$ cat config.mk
export PLATFORM = ihp-sg13g2
export DESIGN_NAME = sum_cla_pipe
export DESIGN_NICKNAME = d
export VERILOG_FILES = /design/src/rtl/sum_cla_pkg.sv /design/src/rtl/cla_group.sv /design/src/rtl/sum_cla_pipe.sv
export SDC_FILE = /design/constraint.sdc
export NUM_CORES = 1
export LEC_CHECK = 0
export BUFFER_PORTS_ARGS = -buffer_cell sg13g2_buf_2
export CORE_UTILIZATION = 36
export CTS_BUF_LIST = sg13g2_buf_8
export DETAILED_ROUTE_END_ITERATION = 12
export GPL_ROUTABILITY_DRIVEN = 0
export HOLD_SLACK_MARGIN = 0.12
export PLACE_DENSITY = 0.57
export SYNTH_ARGS = -nofsm -noshare
export SYNTH_HDL_FRONTEND = slang
export SYNTH_HIERARCHICAL = 1
export SYNTH_SLANG_ARGS = --single-unit
$ cat constraint.sdc
create_clock -name clk -period 2.5 [get_ports clk]
set_input_delay 0.375 -clock clk [delete_from_list [all_inputs] [get_ports clk]]
set_output_delay 0.375 -clock clk [all_outputs]
set_load 0.01 [all_outputs]
$ cat src/rtl/sum_cla_pkg.sv
// Shared constants and helpers for the pipelined carry-look-ahead adder.
package sum_cla_pkg;

    localparam int unsigned GRP_W = 4;

    function automatic bit width_ok(input int unsigned w);
        return (w >= 4) && (w <= 64) && ((w % GRP_W) == 0);
    endfunction

    // Returns {group generate, group propagate} of a 4-bit slice.
    function automatic logic [1:0] grp_gp(input logic [GRP_W-1:0] x, input logic [GRP_W-1:0] y);
        logic [GRP_W-1:0] g;
        logic [GRP_W-1:0] p;
        logic             gg;
        g  = x & y;
        p  = x ^ y;
        gg = g[3] | (p[3] & g[2]) | (p[3] & p[2] & g[1]) | (p[3] & p[2] & p[1] & g[0]);
        return {gg, &p};
    endfunction

endpackage

$ cat src/rtl/cla_group.sv
// 4-bit carry-look-ahead slice: sum for a given carry-in plus group generate/propagate.
module cla_group
    import sum_cla_pkg::*;
(
    input  logic [GRP_W-1:0] i_a,
    input  logic [GRP_W-1:0] i_b,
    input  logic             i_c,
    output logic [GRP_W-1:0] o_s,
    output logic             o_g,
    output logic             o_p
);

    logic [GRP_W-1:0] w_g;
    logic [GRP_W-1:0] w_p;
    logic [GRP_W-1:0] w_c;

    assign w_g = i_a & i_b;
    assign w_p = i_a ^ i_b;

    assign w_c[0] = i_c;
    assign w_c[1] = w_g[0] | (w_p[0] & i_c);
    assign w_c[2] = w_g[1] | (w_p[1] & w_g[0]) | (w_p[1] & w_p[0] & i_c);
    assign w_c[3] = w_g[2] | (w_p[2] & w_g[1]) | (w_p[2] & w_p[1] & w_g[0])
                  | (w_p[2] & w_p[1] & w_p[0] & i_c);

    assign o_s        = w_p ^ w_c;
    assign {o_g, o_p} = grp_gp(i_a, i_b);

endmodule

$ cat src/rtl/sum_cla_pipe.sv
// Two-stage pipelined adder/subtractor: stage 1 registers group g/p, stage 2 resolves
// group carries with a second-level look-ahead and registers the result.
module sum_cla_pipe
    import sum_cla_pkg::*;
#(
    parameter int unsigned WIDTH = 16
) (
    input  logic             clk,
    input  logic             rst_n,
    input  logic             in_valid,
    output logic             in_ready,
    input  logic [WIDTH-1:0] a,
    input  logic [WIDTH-1:0] b,
    input  logic             cin,
    input  logic             sub,
    output logic             out_valid,
    input  logic             out_ready,
    output logic [WIDTH-1:0] sum,
    output logic             cout,
    output logic             ovf,
    output logic             G,
    output logic             P
);

    localparam int unsigned NGRP = WIDTH / GRP_W;

    if (!width_ok(WIDTH)) begin : g_bad_width
        $error("sum_cla_pipe: WIDTH must be a multiple of 4 in 4..64");
    end

    logic             w_s1_adv;
    logic             w_s2_adv;
    logic [WIDTH-1:0] w_b_eff;
    logic             w_cin_eff;
    logic [NGRP-1:0]  w_gg1;
    logic [NGRP-1:0]  w_gp1;

    logic             r_s1_valid;
    logic [NGRP-1:0]  r_gg;
    logic [NGRP-1:0]  r_gp;
    logic [WIDTH-1:0] r_p;
    logic [WIDTH-1:0] r_b;
    logic             r_cin;

    logic [WIDTH-1:0] w_a2;
    logic [NGRP:0]    w_gc;
    logic [WIDTH-1:0] w_sum2;
    logic [NGRP-1:0]  w_gg2;
    logic [NGRP-1:0]  w_gp2;
    logic             w_blk_g;
    logic             w_ovf2;

    logic             r_out_valid;
    logic [WIDTH-1:0] r_sum;
    logic             r_cout;
    logic             r_ovf;
    logic             r_g;
    logic             r_p_blk;

    assign w_s2_adv  = !r_out_valid || out_ready;
    assign w_s1_adv  = !r_s1_valid || w_s2_adv;
    assign in_ready  = w_s1_adv;

    assign w_b_eff   = sub ? ~b : b;
    assign w_cin_eff = sub ? 1'b1 : cin;

    for (genvar k = 0; k < NGRP; k++) begin : g_s1_grp
        assign {w_gg1[k], w_gp1[k]} = grp_gp(a[k*GRP_W +: GRP_W], w_b_eff[k*GRP_W +: GRP_W]);
    end

    always_ff @(posedge clk) begin
        if (!rst_n) begin
            r_s1_valid <= 1'b0;
            r_gg       <= '0;
            r_gp       <= '0;
            r_p        <= '0;
            r_b        <= '0;
            r_cin      <= 1'b0;
        end else if (w_s1_adv) begin
            r_s1_valid <= in_valid;
            if (in_valid) begin
                r_gg  <= w_gg1;
                r_gp  <= w_gp1;
                r_p   <= a ^ w_b_eff;
                r_b   <= w_b_eff;
                r_cin <= w_cin_eff;
            end
        end
    end

    // Operand A is recovered from the registered bit propagate and effective B.
    assign w_a2 = r_p ^ r_b;

    // Each group carry is an independent sum of products over the registered group g/p.
    always_comb begin
        logic v_c;
        logic v_t;
        w_gc    = '0;
        w_blk_g = 1'b0;
        for (int unsigned k = 0; k <= NGRP; k++) begin
            v_t = r_cin;
            for (int unsigned m = 0; m < k; m++) v_t = v_t & r_gp[m];
            v_c = v_t;
            for (int unsigned j = 0; j < k; j++) begin
                v_t = r_gg[j];
                for (int unsigned m = j + 1; m < k; m++) v_t = v_t & r_gp[m];
                v_c = v_c | v_t;
            end
            w_gc[k] = v_c;
        end
        for (int unsigned j = 0; j < NGRP; j++) begin
            v_t = w_gg2[j];
            for (int unsigned m = j + 1; m < NGRP; m++) v_t = v_t & w_gp2[m];
            w_blk_g = w_blk_g | v_t;
        end
    end

    for (genvar k = 0; k < NGRP; k++) begin : g_s2_grp
        cla_group u_grp (
            .i_a (w_a2[k*GRP_W +: GRP_W]),
            .i_b (r_b[k*GRP_W +: GRP_W]),
            .i_c (w_gc[k]),
            .o_s (w_sum2[k*GRP_W +: GRP_W]),
            .o_g (w_gg2[k]),
            .o_p (w_gp2[k])
        );
    end

    // Carry into the MSB equals p ^ s at that bit.
    assign w_ovf2 = r_p[WIDTH-1] ^ w_sum2[WIDTH-1] ^ w_gc[NGRP];

    always_ff @(posedge clk) begin
        if (!rst_n) begin
            r_out_valid <= 1'b0;
            r_sum       <= '0;
            r_cout      <= 1'b0;
            r_ovf       <= 1'b0;
            r_g         <= 1'b0;
            r_p_blk     <= 1'b0;
        end else if (w_s2_adv) begin
            r_out_valid <= r_s1_valid;
            if (r_s1_valid) begin
                r_sum   <= w_sum2;
                r_cout  <= w_gc[NGRP];
                r_ovf   <= w_ovf2;
                r_g     <= w_blk_g;
                r_p_blk <= &w_gp2;
            end
        end
    end

    assign out_valid = r_out_valid;
    assign sum       = r_sum;
    assign cout      = r_cout;
    assign ovf       = r_ovf;
    assign G         = r_g;
    assign P         = r_p_blk;

endmodule

==> results of run 1 <==
[cell usage in the layout, fill, tap and decap left out, types with 11 or more instances in the layout]
master,synthesis,final
o21ai_1,33,33
nand3_1,16,16
xnor2_1,58,58
tiehi,1,63
nor3_1,17,17
buf_1,6,37
a21oi_1,74,74
nor2_1,74,74
buf_8,8,17
buf_2,10,61
xor2_1,34,34
nand2_1,67,67
nand2b_1,14,14
dfrbpq_1,63,63
inv_1,10,11
[final timing paths]
path	startpoint	endpoint	slack (ns)	cells past startpoint
worst max-delay path	r_cin	ovf	0.76	10
worst min-delay path	sum[8]	sum[8]	0.29	2
worst max register to register	r_cin	ovf	0.76	10
worst min register to register	sum[8]	sum[8]	0.29	2
[cell type report]
cell class,instances,area (um2),share of cell area
inverters,12,68.9,0.00709
flip-flops and latches,63,3090,0.317
multi-input cells,478,4890,0.503
tie cells,63,457,0.0470
clock inverters,1,5.44,0.000559
repair buffers,98,822,0.0845
clock buffers,17,401,0.0412
[cells by family after synthesis]
family          share of synthesized area
simple gates                        0.246
compound gates                      0.151
xor+xnor                            0.158
flops                               0.364
buf+inv                            0.0584
mux                                0.0223
other cells                      0.000856
[metal layers]
metal	vias to the layer above	global-route usage	part of all wire
Metal5	-	0	0
Metal4	0	0	0.014
Metal1	2267	-	-
Metal2	1816	0.137	0.48
Metal3	60	0.113	0.51
[report_power, final]
part	internal, mW	switching, mW
Clock	0.494	0.285
Sequential	1.46	0.0364
Combinational	0.244	0.313
Total	2.20	0.634
[worst register-to-register path: cells and delay by family (launching register included)]
| family | cells | stage delay [ns] |
|---|---|---|
| AO/OA/AOI/OAI | 5 | 0.74 |
| AND/OR/NAND/NOR | 2 | 0.31 |
| multiplexers | 1 | 0.14 |
| XOR/XNOR | 2 | 0.20 |
| flip-flops | 1 | 0.23 |
[flip-flops by register name (all words and copies together) (netlist names)]
name,cells
r_p,16
sum,16
G,1
cout,1
ovf,1
r_s1_valid,1
r_cin,1
P,1
r_gp,4
out_valid,1
r_gg,4
r_b,16
[through the flow]
step | power, mW | hold WS, ns | utilization | cells | instance area (um2)
after global placement | 2.05 | 0.288 | 0.403 | 714 | 9320
final | 2.83 | 0.294 | 0.420 | 732 | 9730
after global routing | 2.99 | 0.315 | 0.420 | 732 | 9730
after CTS | 2.86 | 0.299 | 0.420 | 732 | 9730
after floorplan | 1.93 | 0.273 | - | 645 | 8930
after detailed placement | 2.07 | 0.290 | 0.403 | 714 | 9320
==> impl_results.md, run 1 <==
- Status: finished with violations
- Failing checks: max-fanout violations
- Pin count of the biggest net entering global routing: 17
- Post-route DRC violation count: 0
- Critical path required time: 2.60 ns
- Die Y: 188 um
- Most used cell, CP: a21o_1
- Total grt overflow: 0
- Routed wire per std cell: 21.4 um
- Pwr/cell area: 291 nW/um2
- H-tree depth: 4
- Filler instances: 1,485
- Worst-path cell chain: a21o_1 > a21o_1 > a21o_1 > a21oi_1 > nor3_2 > mux2_1 > and4_1 > xnor2_1 > xnor2_1 > a21oi_1
- Iter 0 DRT Violations: 161
- Setup Skew: 0.00245 ns
- Startpoint Class: flop
- Max-fanout violation count: 1
- Antenna violations before repair: 0
- Share of cells above drive strength 1: 0.127
- CTS buffer count: 17
- DR vias: 4,143
- Synth warn: 7
- Die W: 188 um
- CTS tree: done
- Synth Area per Inst: 14.5 um2
- Pre-antenna DRT Iters: 4
- Worst-path maximum fanout: 5
- CTS Buffer Depth: 2
- Synth top area cells: dfrbpq_1 (36%), xnor2_1 (9.9%), a21oi_1 (7.9%), nor2_1 (6.3%), xor2_1 (5.8%)
- Metal4 wire len: 224 um
- DP HPWL: 12.8 mm
- Leakage power: 872 nW
- IO Port Bufs: 59
- Min-Delay Path Class: reg2reg
- Min Tclk post-route: 1.74 ns
- Diode count: 0
- Maximum vdd drop: 0.0117 V
- Total core area: 23,200 um2
- Worst-skew pair later-pin latency: 0.23 ns
- GR Util All Layers: 0.0620
- Final WS setup: 0.757 ns
- Starting Density: 0.366
- Worst path bufs/invs: 0
- First-pass GRT wire length: 25.9 mm
- Cell accounting for the most synthesized area: dfrbpq_1
- Family with the most delay on the worst path: compound AO/OA/AOI/OAI gates
- Worst-margin pin slew: 0.373 ns
- Total Wirelength: 15.7 mm
- Slowest Stage Delay on Critical Path: 0.23 ns
- Total negative slack: 0 ns
- Post-Synthesis Cell Area: 8480 um2
- CP Class: reg2reg
- Wire length on Metal2: 7.52 mm
- Worst setup EP type: flop
- Nets: 771
- Final setup viols: 0
- Slew margin rel.: 0.851
- Tcrit/Tclk final: 0.697
- Vias per cell: 5.66
- Share of the synthesized area in the top cell type: 0.364
- Row cnt: 40
- Synth Register Bits: 63
- FMAX: 574 MHz
- Slowest-stage cell, CP: dfrbpq_1
- Root Buffer: buf_8
- Synth cell types: 36
- Boundary Pins: 60
- Post-CTS Setup Bufs: 0
- RSZ-0062 raised after global routing: false
- Ys flop type: dfrbpq_1
- Final Max Slew Viols: 0
- Post-CTS sizing: 0
- Setup WS pre-CTS: 0.732 ns
- Metal3 routed wirelength: 7.91 mm
- Seq/Total Area, Yosys: 0.364
- Post-Synthesis Cells: 583
- Full die area: 35,500 um2
- Commonest cells post-synth: a21oi_1 (74), nor2_1 (74), nand2_1 (67), dfrbpq_1 (63), xnor2_1 (58)
- Crit path DAT: 1.84 ns
- Fin. Hold Viols: 0
- Clk sinks: 63
- Post-CTS Hold Buffers: 0
- Synthesis-to-layout area growth: 14.8%
- Worst-path clk slew: 0.03 ns
- Total of max-cap violations: 0
- Antenna viol nets, final: 0
- Tap cells: 0
- Vias in the first global route: 4,464
Note: power is estimated with default switching activity, not from simulation.
==> run 2: changes to the inputs <==
- clock period: 2.5 -> 1.64 ns (I/O delays scaled with it)
==> run 2 against run 1 <==
The flow still finishes with violations (max-fanout violations). Non-clock buffer count up 15. Global-route usage hardly changed. Sequential power is 52% higher. Largest cell class unchanged. Largest power group unchanged.
==> impl_results.md, run 2 (synthesis results as in run 1) <==
- Die Y: 188 um
- Total of max-cap violations: 0
- FMAX: 648 MHz
- Worst path bufs/invs: 1
- Worst-skew pair later-pin latency: 0.23 ns
- Slew margin rel.: 0.839
- Worst-path clk slew: 0.03 ns
- Worst Hold Depth: 3
- Total Wirelength: 15.9 mm
- Pwr/cell area: 438 nW/um2
- Synthesis-to-layout area growth: 16.9%
- Setup Skew: 0.00387 ns
- Hold endpoint: r_s1_valid
- DR vias: 4,193
- Max-fanout violation count: 1
- Iter 0 DRT Violations: 233
- Leakage power: 860 nW
- Slowest Stage Delay on Critical Path: 0.18 ns
- Share of cells above drive strength 1: 0.134
- Full die area: 35,500 um2
- Family with the most delay on the worst path: compound AO/OA/AOI/OAI gates
- Design Area, Final: 9910 um2
- Total negative slack: 0 ns
- Sequential power share: 0.525
- Reg2reg setup slack: 0.1 ns
- Failing checks: max-fanout violations
- H-tree depth: 4
- Filler instances: 1,489
- Reg2reg end: ovf
- CTS buffer count: 17
- Clock power share: 0.271
- Fin. Hold Viols: 0
- Pin count of the biggest net entering global routing: 17
- Reg2Reg Depth: 11
- Total core area: 23,200 um2
- CTS Buffer Depth: 2
- Logic pwr share: 0.204
- Crit path DAT: 1.65 ns
- Startpoint Class: flop
- Status: finished with violations
- Nets: 786
- Post-route DRC violation count: 0
- Most frequent cells in the layout: nor2_1 (74), a21oi_1 (73), nand2_1 (67)
- Worst-path maximum fanout: 4
- Switching Share: 0.224
- DP HPWL: 13.0 mm
- Tap cells: 0
- GR Util All Layers: 0.0617
- RSZ-0062 raised after global routing: false
- IO Port Bufs: 59
- Final setup viols: 0
- Vias in the first global route: 4,402
- P_int: 3.37 mW
- Critical path required time: 1.74 ns
- Commonest non-fill, non-tap cell in the layout: nor2_1
- Vias per cell: 5.61
- Placed Area: 9480 um2
- Final core utilization: 0.428
- CTS tree: done
- Boundary Pins: 60
- First-pass GRT wire length: 25.8 mm
- Root Buffer: buf_8
- Antenna violations before repair: 0
- Slowest-stage cell, CP: a21o_2
- Worst hold start: in_valid
- Reg2reg start: r_gp[0]
- Routed wire per std cell: 21.3 um
- Min Tclk post-route: 1.54 ns
- Die W: 188 um
- Pre-antenna DRT Iters: 4
- Diode count: 0
- Worst-path cell chain: a21o_1 > a21o_1 > a21o_2 > nor2_1 > nor3_2 > buf_1 > a21oi_1 > and4_1 > xnor2_1 > xnor2_1 > a21oi_1
- Min-Delay Path Class: in2reg
- Maximum vdd drop: 0.00702 V
- CP Class: reg2reg
- Worst-margin pin slew: 0.403 ns
- Starting Density: 0.366
- Clk sinks: 63
- Row cnt: 40
- Final Max Slew Viols: 0
- Total grt overflow: 0
- Crit path depth: 11
- Antenna viol nets, final: 0
- Worst setup EP type: flop
- Tcrit/Tclk final: 0.941
- NetSw: 971 uW
## run 2: worst max path at each step
stage,slack (ns),start,end
floorplan,0.08,r_cin,ovf
global placement,0.09,r_gp[0],ovf
detailed placement,0.03,r_gp[0],ovf
CTS,0.02,r_gp[0],ovf
global route,0.001,r_gp[0],ovf
finish,0.1,r_gp[0],ovf
## run 2: tightest hold or removal path, cell delays in order
cell and delay, ns:
buf_2 0.06, inv_1 0.04, a21oi_1 0.05
## run 2: per-layer routing
| layer | vias to the layer above | global-route usage | wire [um] |
|---|---|---|---|
| Metal1 | 2290 | - | - |
| Metal2 | 1847 | 0.144 | 7870 |
| Metal3 | 56 | 0.107 | 7780 |
| Metal4 | 0 | 0 | 237 |
| Metal5 | - | 0 | 0 |
## run 2: stage by stage
| step | cells | hold slack, ns | setup slack [ns] | power, mW |
|---|---|---|---|---|
| after floorplan | 645 | 0.273 | 0.0812 | 2.95 |
| after global placement | 728 | 0.285 | 0.0857 | 3.15 |
| after detailed placement | 728 | 0.289 | 0.0267 | 3.18 |
| after CTS | 746 | 0.193 | 0.0241 | 4.37 |
| after global routing | 747 | 0.187 | 0.00128 | 4.55 |
| final | 747 | 0.211 | 0.0975 | 4.34 |
## run 2: area by class of cell
type / count / area (um2) / share of cell area
tie: 63 / 457 / 0.0461
sequential: 63 / 3090 / 0.311
clock buffer: 17 / 401 / 0.0405
clock inverter: 1 / 5.44 / 0.000549
multi-input combinational: 478 / 4910 / 0.495
inverter: 12 / 68.9 / 0.00696
timing repair buffer: 113 / 982 / 0.0991
## run 2: power groups by stage
stage | clock network, mW | registers, mW | logic (mW)
floorplan | 0 | 2.30 | 0.644
global placement | 0 | 2.29 | 0.854
detailed placement | 0 | 2.30 | 0.879
CTS | 1.21 | 2.28 | 0.881
global route | 1.27 | 2.29 | 0.992
finish | 1.18 | 2.28 | 0.886
## run 2: repair_timing
| action | in CTS | in global routing |
|---|---|---|
| hold buffers | 0 | 0 |
| setup endpoints to repair | 0 | 2 |
| gates resized for setup | 0 | 3 |
| setup buffers | 0 | 1 |
==> run 3: changes to the inputs <==
- ABC_AREA: unset -> 1
- CELL_PAD_IN_SITES_DETAIL_PLACEMENT: unset -> 0
- CELL_PAD_IN_SITES_GLOBAL_PLACEMENT: unset -> 1
- PLACE_DENSITY: 0.57 -> 0.7
==> run 3 against run 2 <==
The run still ends with max-fanout violations unresolved. Register-to-register slack improved by 0.12 ns. Die area fell by 12%. Sequential share of layout area rose by 4.4 points. Combinational power fell by 22%. Clock skew barely moved. Global-route usage fell by 0.12 points. Highest routed layer unchanged.
==> impl_results.md, run 3 <==
- Reg2reg end: ovf
- Vias in the first global route: 3,676
- Cell accounting for the most synthesized area: dfrbpq_1
- Reg2Reg Depth: 19
- Multiplexer area fraction after synthesis: 0
- Total negative slack: 0 ns
- Total of max-cap violations: 0
- Post-route DRC violation count: 0
- Full die area: 31,400 um2
- DP HPWL: 10.9 mm
- Boundary Pins: 60
- Tcrit/Tclk final: 0.869
- Worst hold start: a[4]
- Post-CTS Hold Buffers: 0
- First-pass GRT wire length: 21.7 mm
- Critical path required time: 1.75 ns
- Worst-skew pair later-pin latency: 0.23 ns
- Diode count: 0
- DR vias: 3,444
- Fin. Hold Viols: 0
- Starting Density: 0.368
- Largest family of logic cells by synthesized area: simple AND/OR/NAND/NOR gates
- Synth Area per Inst: 14.0 um2
- Min Tclk post-route: 1.42 ns
- H-tree depth: 4
- Post-Synthesis Cells: 521
- Post-synthesis compound-gate area fraction: 0.175
- XOR/XNOR share of the synthesized area: 0.114
- Reg2reg start: r_cin
- Seq/Total Area, Yosys: 0.424
- Synth cell types: 28
- Final Max Slew Viols: 0
- Slew margin rel.: 0.896
- FMAX: 702 MHz
- Status: finished with violations
- Failing checks: max-fanout violations
- Count leader, synth: nand2_1
- Iter 0 DRT Violations: 174
- Maximum vdd drop: 0.00719 V
- Antenna viol nets, final: 0
- Switching Share: 0.214
- Root Buffer: buf_8
- Pwr/cell area: 477 nW/um2
- Sequential power share: 0.549
- Worst-path clk slew: 0.03 ns
- RSZ-0062 raised after global routing: false
- Most frequent cells in the layout: nand2_1 (76), a21oi_1 (69), inv_1 (67)
- Row cnt: 37
- Metal3 routed wirelength: 5.94 mm
- Ys flop type: dfrbpq_1
- Total core area: 19,800 um2
- Worst Hold Depth: 3
- Logic pwr share: 0.166
- Nets: 712
- Synth Register Bits: 63
- Total grt overflow: 0
- CTS Buffer Depth: 2
- Synth warn: 7
- Clk sinks: 63
- GR Util All Layers: 0.0605
- Crit path DAT: 1.53 ns
- Commonest non-fill, non-tap cell in the layout: nand2_1
- Min-Delay Path Class: in2reg
- Share of the synthesized area in the top cell type: 0.424
- Placed Area: 8270 um2
- Hold endpoint: r_gg[1]
- Pin count of the biggest net entering global routing: 17
- Clock power share: 0.285
- Antenna violations before repair: 0
- Die W: 177 um
- Synthesis-to-layout area growth: 19.4%
- CTS buffer count: 17
- Final total power: 4.15 mW
- Vias per cell: 5.12
- Synth top area cells: dfrbpq_1 (42%), a21oi_1 (8.6%), o21ai_1 (7.8%), nand2_1 (7.8%), xor2_1 (7.2%)
- Design Area, Final: 8700 um2
- Routed wire per std cell: 19.6 um
- Pre-antenna DRT Iters: 4
- Worst-path maximum fanout: 3
- Startpoint Class: flop
- NetSw: 888 uW
- Wire length on Metal2: 7.09 mm
- Metal4 wire len: 134 um
- Post-Synthesis Cell Area: 7280 um2
- Commonest cells post-synth: nand2_1 (78), a21oi_1 (69), inv_1 (66), dfrbpq_1 (63), o21ai_1 (63)
- Tap cells: 0
- P_int: 3.26 mW
- Post-synthesis simple-gate area fraction: 0.192
- Share of cells above drive strength 1: 0.184
- IO Port Bufs: 59
- Max-fanout violation count: 1
- Reg2reg setup slack: 0.22 ns
- Setup Skew: 0.00345 ns
- Worst-margin pin slew: 0.261 ns
- Leakage power: 720 nW
- Total Wirelength: 13.2 mm
- Worst setup EP type: flop
- Final setup viols: 0
- CTS tree: done
- Die Y: 177 um
- CP Class: reg2reg
==> run 3: cell count changes in the layout (fill, tap and decap cells not counted), moves of 16 or more <==
cell / previous run / this run
nor3_1: 17 / 1
inv_1: 11 / 67
nor2_1: 74 / 20
xnor2_1: 58 / 21
buf_1: 48 / 27
o21ai_1: 33 / 63
==> run 3: cells by family after synthesis <==
| kind of cell | Yosys count |
|---|---|
| flops | 63 |
| buf+inv | 96 |
| other cells | 1 |
| xor+xnor | 57 |
| compound gates | 138 |
| simple gates | 166 |
==> run 3: worst max-delay path by stage <==
| stage | end | slack, ns | from | depth (start not counted) |
|---|---|---|---|---|
| global route | ovf | 0.02 | r_cin | 19 |
| floorplan | ovf | 0.30 | r_cin | 19 |
| CTS | ovf | 0.11 | r_cin | 19 |
| detailed placement | ovf | 0.13 | r_cin | 19 |
| finish | ovf | 0.22 | r_cin | 19 |
| global placement | ovf | 0.17 | r_cin | 19 |
==> run 3: timing repair <==
| action | 4_1_cts | 5_1_grt |
|---|---|---|
| resized for setup | 0 | 3 |
| endpoints found under the hold margin | 0 | 0 |
| endpoints found under the setup margin | 0 | 1 |
| setup buffers | 0 | 1 |
==> run 3: per-layer routing <==
layer | vias up | global-route usage | share of wire
Metal1 | 1946 | - | -
Metal3 | 33 | 0.0996 | 0.45
Metal5 | - | 0 | 0
Metal2 | 1465 | 0.147 | 0.54
Metal4 | 0 | 0 | 0.010
==> run 3: power by group through the flow <==
stage | Combinational [mW] | Clock [mW] | Sequential (mW)
global route | 0.787 | 1.28 | 2.29
global placement | 0.682 | 0 | 2.29
detailed placement | 0.690 | 0 | 2.29
CTS | 0.693 | 1.22 | 2.28
floorplan | 0.507 | 0 | 2.29
finish | 0.689 | 1.18 | 2.28
==> run 3: layout make-up <==
cell class	instances	area, um2
clock buffers	17	401
clock inverters	1	5.44
fillers	1290	11100
inverters	75	425
multi-input cells	361	3510
flip-flops and latches	63	3090
tie cells	63	457
repair buffers	93	809
==> run 3: through the flow <==
stage	hold WS, ns	util	std cells	worst slack [ns]
2_1_floorplan	0.283	-	583	0.296
3_3_place_gp	0.277	0.418	654	0.171
3_5_place_dp	0.278	0.418	654	0.131
6_report	0.216	0.439	673	0.215
5_1_grt	0.215	0.439	673	0.0170
4_1_cts	0.201	0.438	672	0.108
==> run 3: critical path: stages, from the launching register on <==
cell and delay (ns):
dfrbpq_2 0.20, nand2_1 0.05, nand2_1 0.06, nand2_1 0.07, nand2_2 0.05, nand2_1 0.05
nand2_1 0.06, inv_2 0.05, o21ai_1 0.12, nand2_1 0.07, nand2_1 0.05, nand2_1 0.05
nand2_1 0.04, nand2_2 0.05, xnor2_1 0.10, inv_1 0.04, nand3_1 0.08, nand2_1 0.04
nor2b_1 0.04, nor2b_1 0.04
